===== config.mk =====
export PLATFORM = asap7
export DESIGN_NAME = hex_display_ctrl
export DESIGN_NICKNAME = d
export VERILOG_FILES = /design/src/rtl/hex_display_ctrl.sv
export SDC_FILE = /design/constraint.sdc
export NUM_CORES = 1
export LEC_CHECK = 0
export BUFFER_PORTS_ARGS = -buffer_cell BUFx4_ASAP7_75t_R
export CORE_MARGIN = 1
export CORE_UTILIZATION = 60
export CORNER = TC
export CTS_CLUSTER_DIAMETER = 25
export CTS_CLUSTER_SIZE = 30
export DETAILED_ROUTE_END_ITERATION = 6
export HOLD_SLACK_MARGIN = 15.0
export PLACE_DENSITY = 0.94
export SYNTH_ARGS = -nofsm -noshare
export SYNTH_HDL_FRONTEND = slang
export SYNTH_SLANG_ARGS = --single-unit

===== constraint.sdc =====
# times in ps, capacitances in fF
create_clock -name i_clk -period 610 [get_ports i_clk]
set_clock_uncertainty 20 [all_clocks]
set_input_delay 61 -clock i_clk [delete_from_list [all_inputs] [get_ports i_clk]]
set_output_delay 61 -clock i_clk [all_outputs]
set_load 5 [all_outputs]

===== src/rtl/hex_display_ctrl.sv =====
// rtl/hex_display_ctrl.sv - shares one hex-to-7-segment decoder across NUM_DIGITS displays
// Optional blink stage enabled by macro HEX_BLINK_EN.
module hex_display_ctrl #(
    parameter int NUM_DIGITS = 8
`ifdef HEX_BLINK_EN
    ,
    parameter int BLINK_DIV  = 25_000_000
`endif
) (
    input  logic                    i_clk,
    input  logic                    i_reset,
    input  logic                    i_valid,
    output logic                    o_ready,
    input  logic [4*NUM_DIGITS-1:0] i_data,
    input  logic                    i_blank_en,
`ifdef HEX_BLINK_EN
    input  logic [NUM_DIGITS-1:0]   i_blink_mask,
`endif
    output logic [7*NUM_DIGITS-1:0] o_hex,
    output logic                    o_done
);
    localparam int IW = $clog2(NUM_DIGITS);
    localparam logic [6:0] SEG_OFF = 7'h7F;

    typedef enum logic {IDLE, SCAN} state_e;

    state_e                  state_q;
    logic [4*NUM_DIGITS-1:0] data_q;
    logic                    blank_en_q;
    logic [IW-1:0]           idx_q;
    logic                    nz_q;
    logic                    ready_q;
    logic                    done_q;
    logic [7*NUM_DIGITS-1:0] hex_q;

    logic [3:0] nibble;
    logic [6:0] seg;
    logic       blank;

    always_comb begin
        nibble = 4'h0;
        for (int k = 0; k < NUM_DIGITS; k++) begin
            if (idx_q == IW'(k)) nibble = data_q[4*k +: 4];
        end
    end

    // The single shared decoder, active-low gfedcba.
    always_comb begin
        seg = SEG_OFF;
        case (nibble)
            4'h0: seg = 7'h40;
            4'h1: seg = 7'h79;
            4'h2: seg = 7'h24;
            4'h3: seg = 7'h30;
            4'h4: seg = 7'h19;
            4'h5: seg = 7'h12;
            4'h6: seg = 7'h02;
            4'h7: seg = 7'h78;
            4'h8: seg = 7'h00;
            4'h9: seg = 7'h10;
            4'hA: seg = 7'h08;
            4'hB: seg = 7'h03;
            4'hC: seg = 7'h46;
            4'hD: seg = 7'h21;
            4'hE: seg = 7'h06;
            4'hF: seg = 7'h0E;
            default: seg = SEG_OFF;
        endcase
    end

    assign blank = blank_en_q && !nz_q && (nibble == 4'h0) && (idx_q != '0);

    always_ff @(posedge i_clk) begin
        if (i_reset) begin
            state_q    <= IDLE;
            data_q     <= '0;
            blank_en_q <= 1'b0;
            idx_q      <= '0;
            nz_q       <= 1'b0;
            ready_q    <= 1'b1;
            done_q     <= 1'b0;
            hex_q      <= {NUM_DIGITS{SEG_OFF}};
        end else begin
            done_q <= 1'b0;
            case (state_q)
                IDLE: begin
                    if (i_valid) begin
                        data_q     <= i_data;
                        blank_en_q <= i_blank_en;
                        idx_q      <= IW'(NUM_DIGITS - 1);
                        nz_q       <= 1'b0;
                        ready_q    <= 1'b0;
                        state_q    <= SCAN;
                    end
                end
                SCAN: begin
                    for (int k = 0; k < NUM_DIGITS; k++) begin
                        if (idx_q == IW'(k)) hex_q[7*k +: 7] <= blank ? SEG_OFF : seg;
                    end
                    nz_q <= nz_q | (nibble != 4'h0);
                    if (idx_q == '0) begin
                        state_q <= IDLE;
                        ready_q <= 1'b1;
                        done_q  <= 1'b1;
                    end else begin
                        idx_q <= idx_q - 1'b1;
                    end
                end
                default: state_q <= IDLE;
            endcase
        end
    end

    assign o_ready = ready_q;
    assign o_done  = done_q;

`ifdef HEX_BLINK_EN
    localparam int CW = (BLINK_DIV > 1) ? $clog2(BLINK_DIV) : 1;

    logic [CW-1:0]           cnt_q;
    logic                    phase_q;
    logic [7*NUM_DIGITS-1:0] out_q;
    logic [7*NUM_DIGITS-1:0] masked;

    always_comb begin
        masked = hex_q;
        for (int k = 0; k < NUM_DIGITS; k++) begin
            if (phase_q && i_blink_mask[k]) masked[7*k +: 7] = SEG_OFF;
        end
    end

    // Mask is applied in a register so the pins see no path from i_blink_mask.
    always_ff @(posedge i_clk) begin
        if (i_reset) begin
            cnt_q   <= '0;
            phase_q <= 1'b0;
            out_q   <= {NUM_DIGITS{SEG_OFF}};
        end else begin
            if (cnt_q == CW'(BLINK_DIV - 1)) begin
                cnt_q   <= '0;
                phase_q <= ~phase_q;
            end else begin
                cnt_q <= cnt_q + 1'b1;
            end
            out_q <= masked;
        end
    end

    assign o_hex = out_q;
`else
    assign o_hex = hex_q;
`endif

endmodule


Word level (Yosys, flattened, before mapping)
Memory sizes are Yosys's and may differ from the RTL's.
Index checks and enable logic that the tools add are counted.
{ "word_totals": {"ff_bits": 96, "latch_bits": 0, "mem_bits_rw": 0, "mem_bits_ro": 112, "output_inout_bits": 58, "mem_count": 1} }
{ "op_classes": {"add_sub_neg": 1, "multipliers": 0, "n_div": 0, "n_lt_le_gt_ge": 0, "n_eq_ne": 10, "n_shift": 0, "muxes": 20, "n_bitwise": 2, "n_reduce_logical": 20} }
{ "mem_list": {"columns": ["memory", "depth", "width", "rd", "rd_clocked_by_memory_dff", "wr", "line_no", "text"], "rows": [
  ["(name not given)", 16, 7, 1, 0, 0, "50", "case (nibble)"]
]} }
{ "op_table": {"columns": ["cell", "n"], "rows": [
  ["2-to-1 mux 4 bit", 8],
  ["AND reduction 2 bit", 11],
  ["equality test 3 bit (second input constant)", 4],
  ["2-to-1 mux 7 bit", 1],
  ["equality test 3 x 2 -> 1 bit (second input constant)", 2],
  ["2-to-1 mux 3 bit", 2],
  ["case mux 1 bit (2 select lines)", 3],
  ["case mux 3 bit (2 select lines)", 1],
  ["2-to-1 mux 1 bit", 5],
  ["logical NOT 4 bit", 1],
  ["!= test 2 bit (second input constant)", 2],
  ["nonzero test 4 bit", 1],
  ["equality test 3 x 1 -> 1 bit (second input constant)", 1],
  ["logical AND 1 bit", 3],
  ["logical NOT 3 bit", 1],
  ["nonzero test 3 bit", 1],
  ["subtractor 3 x 1 -> 3 bit (second input constant)", 1],
  ["!= test 2 x 1 -> 1 bit (second input constant)", 1],
  ["OR reduction 2 bit", 1],
  ["logical NOT 1 bit", 1],
  ["NOT 1 bit", 1],
  ["bitwise OR 1 bit", 1]
]} }

Logic depth before layout (Yosys ltp)
{ "depth": {"word_depth": 13, "depth_mapped": 10} }

Worst setup path before layout
Ideal clock, no wire load.
{ "synth_timing": {"path_kind": "register -> register", "startpoint": "register idx_q[0]", "endpoint": "register hex_q[15], in the netlist o_hex[15]", "arrival_time_ps": 312.1, "slack_ps": 257.6, "stages_incl_launch_ff": 9, "n_path_buf": 2, "period_less_slack_ps": 352.4, "path_cell_list": "DFFHQNx1 > BUFx12f > BUFx12f > AO21x1 > AOI221x1 > AND4x1 > AO211x2 > AND2x2 > AO221x2"} }
{ "synth_between": {"elab_chain_len": 13} }
{ "synth_lines": {"columns": ["item", "line_no", "text"], "rows": [
  ["start: declaration", "30", "logic [IW-1:0] idx_q;"],
  ["start signal: assignment", "90", "idx_q <= IW'(NUM_DIGITS - 1);"],
  ["start signal: assignment", "106", "idx_q <= idx_q - 1'b1;"],
  ["branches (longest 13 deep; another with memory (16 x 7 bit))", null, null],
  ["end signal: assignment", "82", "hex_q <= {NUM_DIGITS{SEG_OFF}};"],
  ["end signal: indexed assignment", "98", "if (idx_q == IW'(k)) hex_q[7*k +: 7] <= blank ? SEG_OFF : seg;"],
  ["end: declaration", "34", "logic [7*NUM_DIGITS-1:0] hex_q;"]
]} }
Parallel ways; which one is timed is not known.
A chain may end at the register's enable or synchronous reset.

Worst setup path after layout
{ "layout_timing": {"startpoint": "register idx_q[1]", "endpoint": "register hex_q[42], in the netlist o_hex[42]"} }
The elaborated chain is that of the path after synthesis.

==> results.py <==
metrics = {
    "worst_setup_path": {
        "crit_fanout": 17,
        "cp-end-kind": "register",
        "crit_start": "idx_q[1]$_SDFFE_PP0P_",
        "worst-setup-path-type": "register to register",
        "critPathLaunchType": "register",
        "r2r-start": "idx_q[1]$_SDFFE_PP0P_",
        "arrival_ps": 469,
        "critPathRequiredTime_ps": 649,
    },
    "power": {
        "power_mw": 0.446,
        "p_leak_nw": 81.3,
        "swShare_pct": 31.6,
        "powerDensity_nw_per_um2": 5490,
        "ir_drop_mv": 2.61,
        "p_seq_share_pct": 46.7,
        "p_comb_share_pct": 27.9,
        "pwr-share-clk_pct": 25.4,
        "internal_power_mw": 0.305,
        "netSwitchingPower_mw": 0.141,
    },
    "detailed_routing": {
        "wirelength_mm": 1.41,
        "dr_wl_m3_um": 714,
        "routedWlPerCell_um": 1.91,
        "wl_m2_um": 476,
        "drt-initial-drc-count": 140,
        "vias": 5243,
        "top_layer": "M5",
        "remaining_drc_errors": 0,
        "vias_per_cell": 7.12,
        "ant_nets": 0,
        "dr_wl_m4_um": 162,
        "firstDrtPassIters": 4,
    },
    "timing": {
        "hold_viol": 0,
        "tightestPinTransition_ps": 279,
        "layout_min_cycle_time_ps": 430,
        "slew_violations": 0,
        "setup_viol": 0,
        "relSlewSlack_pct": 12.7,
        "timing.fmax_ghz": 2.32,
        "rsz0062_at_grt": "no",
        "fin_crit_sh_pct": 70.5,
        "setup_tns_ps": 0,
    },
    "placement": {
        "dpl.hpwl_um": 957,
        "port_buffers": 93,
        "gp_congestion": 0.584,
    },
    "yosys": {
        "synthAdderAreaFrac_pct": 0,
        "synth_xor_xnor_area_share_pct": 0,
        "synth-async-reset-ratio_pct": 0,
        "synth_cell_types": 33,
        "synth_comb_area_leader": "compound AO/OA/AOI/OAI gates",
        "synthSimpleGateAreaFrac_pct": 22.6,
        "synth_warnings": 1,
        "synth.avg_cell_area_um2": 0.127,
        "syn-num-nets": 557,
        "yosys_register_bits": 96,
        "synth_area_um2": 66.3,
        "synthFlopType": "DFFHQNx1",
        "seq_area_frac_synth_pct": 42.2,
        "netlist_instances": 521,
        "synth_compound_area_share_pct": 26.0,
    },
    "cts": {
        "h-tree-depth": 3,
        "clockBufferDepth": 2,
        "cts_setup_buffers": 0,
        "cts_tree": "built",
        "cts.clk_slew.worst_paths_ps": 45,
        "clk_latency_ps": 72,
        "clock-root-buffer": "BUFx2",
        "cts_sinks": 96,
        "tritoncts.num_buffers": 9,
    },
    "die": {
        "die_x_um": 12.5,
        "die_area_um2": 157,
        "rows": 38,
        "initial_core_util_pct": 61.7,
        "io_pins": 94,
        "die_h_um": 12.5,
        "core-area_um2": 107,
    },
    "global_routing": {
        "grt_overflow": 0,
        "grt_max_degree": 64,
        "grt_pass1_vias": 4600,
        "track_usage_pct": 10.5,
        "grt_pass1_wl_mm": 2.14,
    },
    "status": {
        "status": "finished, final reports clean",
    },
    "layout": {
        "num-fill-cells": 451,
        "fin_nets": 691,
        "drive_gt1_share_pct": 47.4,
        "multi_input_area_um2": 32.2,
        "register_area_um2": 28.0,
        "antenna_cells": 0,
        "syn2layout_area_growth_pct": 22.6,
    },
    "worst_hold_path": {
        "hp-start": "i_data[17]",
        "hold_class": "primary input to register",
    },
    "flow_run": {
        "drv_cap": 0,
    },
}
## path summary, 6_finish.rpt
path,endpoint,slack (ps),cells after the start
worst max-delay path,o_hex[42]$_SDFFE_PP1P_,180,7
worst min-delay path,data_q[17]$_SDFFE_PP0P_,26,3
worst max register to register,o_hex[42]$_SDFFE_PP1P_,180,7
worst min register to register,o_ready$_SDFFE_PP1P_,32,1
## per-stage QoR
stage          cells  utilization [%]  instance area [µm²]  setup slack, ps  hold slack (ps)
2_1_floorplan    521                -                 66.3              258             30.8
3_3_place_gp     664             70.1                 75.4              202             34.6
3_5_place_dp     664             70.1                 75.4              195             32.6
4_1_cts          709             73.8                 79.4              187             15.4
5_1_grt          736             75.7                 81.3              171             18.0
6_report         736             75.7                 81.3              180             25.9
## power groups by stage
stage | Combinational [mW] | Sequential (mW) | Clock (mW)
global route | 0.129 | 0.209 | 0.119
floorplan | 0.100 | 0.214 | 0
CTS | 0.120 | 0.208 | 0.114
global placement | 0.115 | 0.216 | 0
finish | 0.125 | 0.208 | 0.113
detailed placement | 0.116 | 0.217 | 0
## cells in the mapped netlist, types with 2 or more instances
master    count  area share [%]
DFFHQNx1     96              42
INVx1        73             4.8
NAND2x1      59             7.8
AO21x1       43             5.7
OA21x2       42             6.5
OA211x2      37             6.5
OR3x1        33             4.4
AND2x2       29             3.8
BUFx2        21             2.3
OR2x2        17             2.2
AND3x1        9             1.2
NOR2x1        9             1.2
AO221x2       7             1.7
OA22x2        6             1.3
AND4x1        4            0.62
AO221x1       4            0.88
OR4x1         4            0.62
AOI21x1       3            0.53
AOI221x1      3            0.92
BUFx12f       3             1.2
OAI21x1       3            0.53
AO21x2        2            0.31
AOI22x1       2            0.44
BUFx3         2            0.26
BUFx6f        2            0.44
## critical path: stages, from the launching register on
cell	delay [ps]
DFFHQNx1	119
NAND2x1	61
OR2x2	36
OA22x2	35
AND4x1	37
OR3x1	19
AO32x1	51
OA21x2	35
## cell usage in the layout, fill, tap and decap left out, types with 4 or more instances in the layout
master	n
DFFHQNx1	96
BUFx2	65
NAND2x1	59
NOR2x1	9
BUFx4	93
OA21x2	42
AND4x1	4
AO221x1	4
OR3x1	33
AND2x2	29
OR4x1	4
AO21x1	43
OR2x2	17
AO221x2	7
OA22x2	6
INVx1	73
OA211x2	37
AND3x1	9
## routing by layer
layer,global-route usage (%),vias up
M6,0,0
M4,3.33,71
M7,0,-
M1,-,2025
M3,20.8,420
M5,3.63,0
M2,23.9,2727
## sequential cells by signal, indices dropped and copies added, names as in the netlist
| name | flops |
|---|---|
| o_ready | 1 |
| blank_en_q | 1 |
| idx_q | 3 |
| data_q | 32 |
| nz_q | 1 |
| o_done | 1 |
| state_q | 1 |
| o_hex | 56 |
## cell type report
cell class              count  area share [%]
clock inverters             4           0.448
well taps                  76            2.72
multi-input cells         323            39.6
flip-flops and latches     96            34.4
inverters                  73            3.93
repair buffers            152            17.0
clock buffers              12            1.85
## timing repair
action / CTS / global route
hold buffers: 29 / 27
resized for setup: 0 / 0
hold endpoints to repair: 28 / 27
## cell families (layout without fill, tap and decap cells)
kind of cell | count (synthesis) | after routing
and+or+nand+nor | 168 | 168
AOI/OAI and AO/OA | 155 | 155
buffers and inverters | 102 | 241
DFF | 96 | 96
No activity file was read; power rests on OpenSTA's default activity.
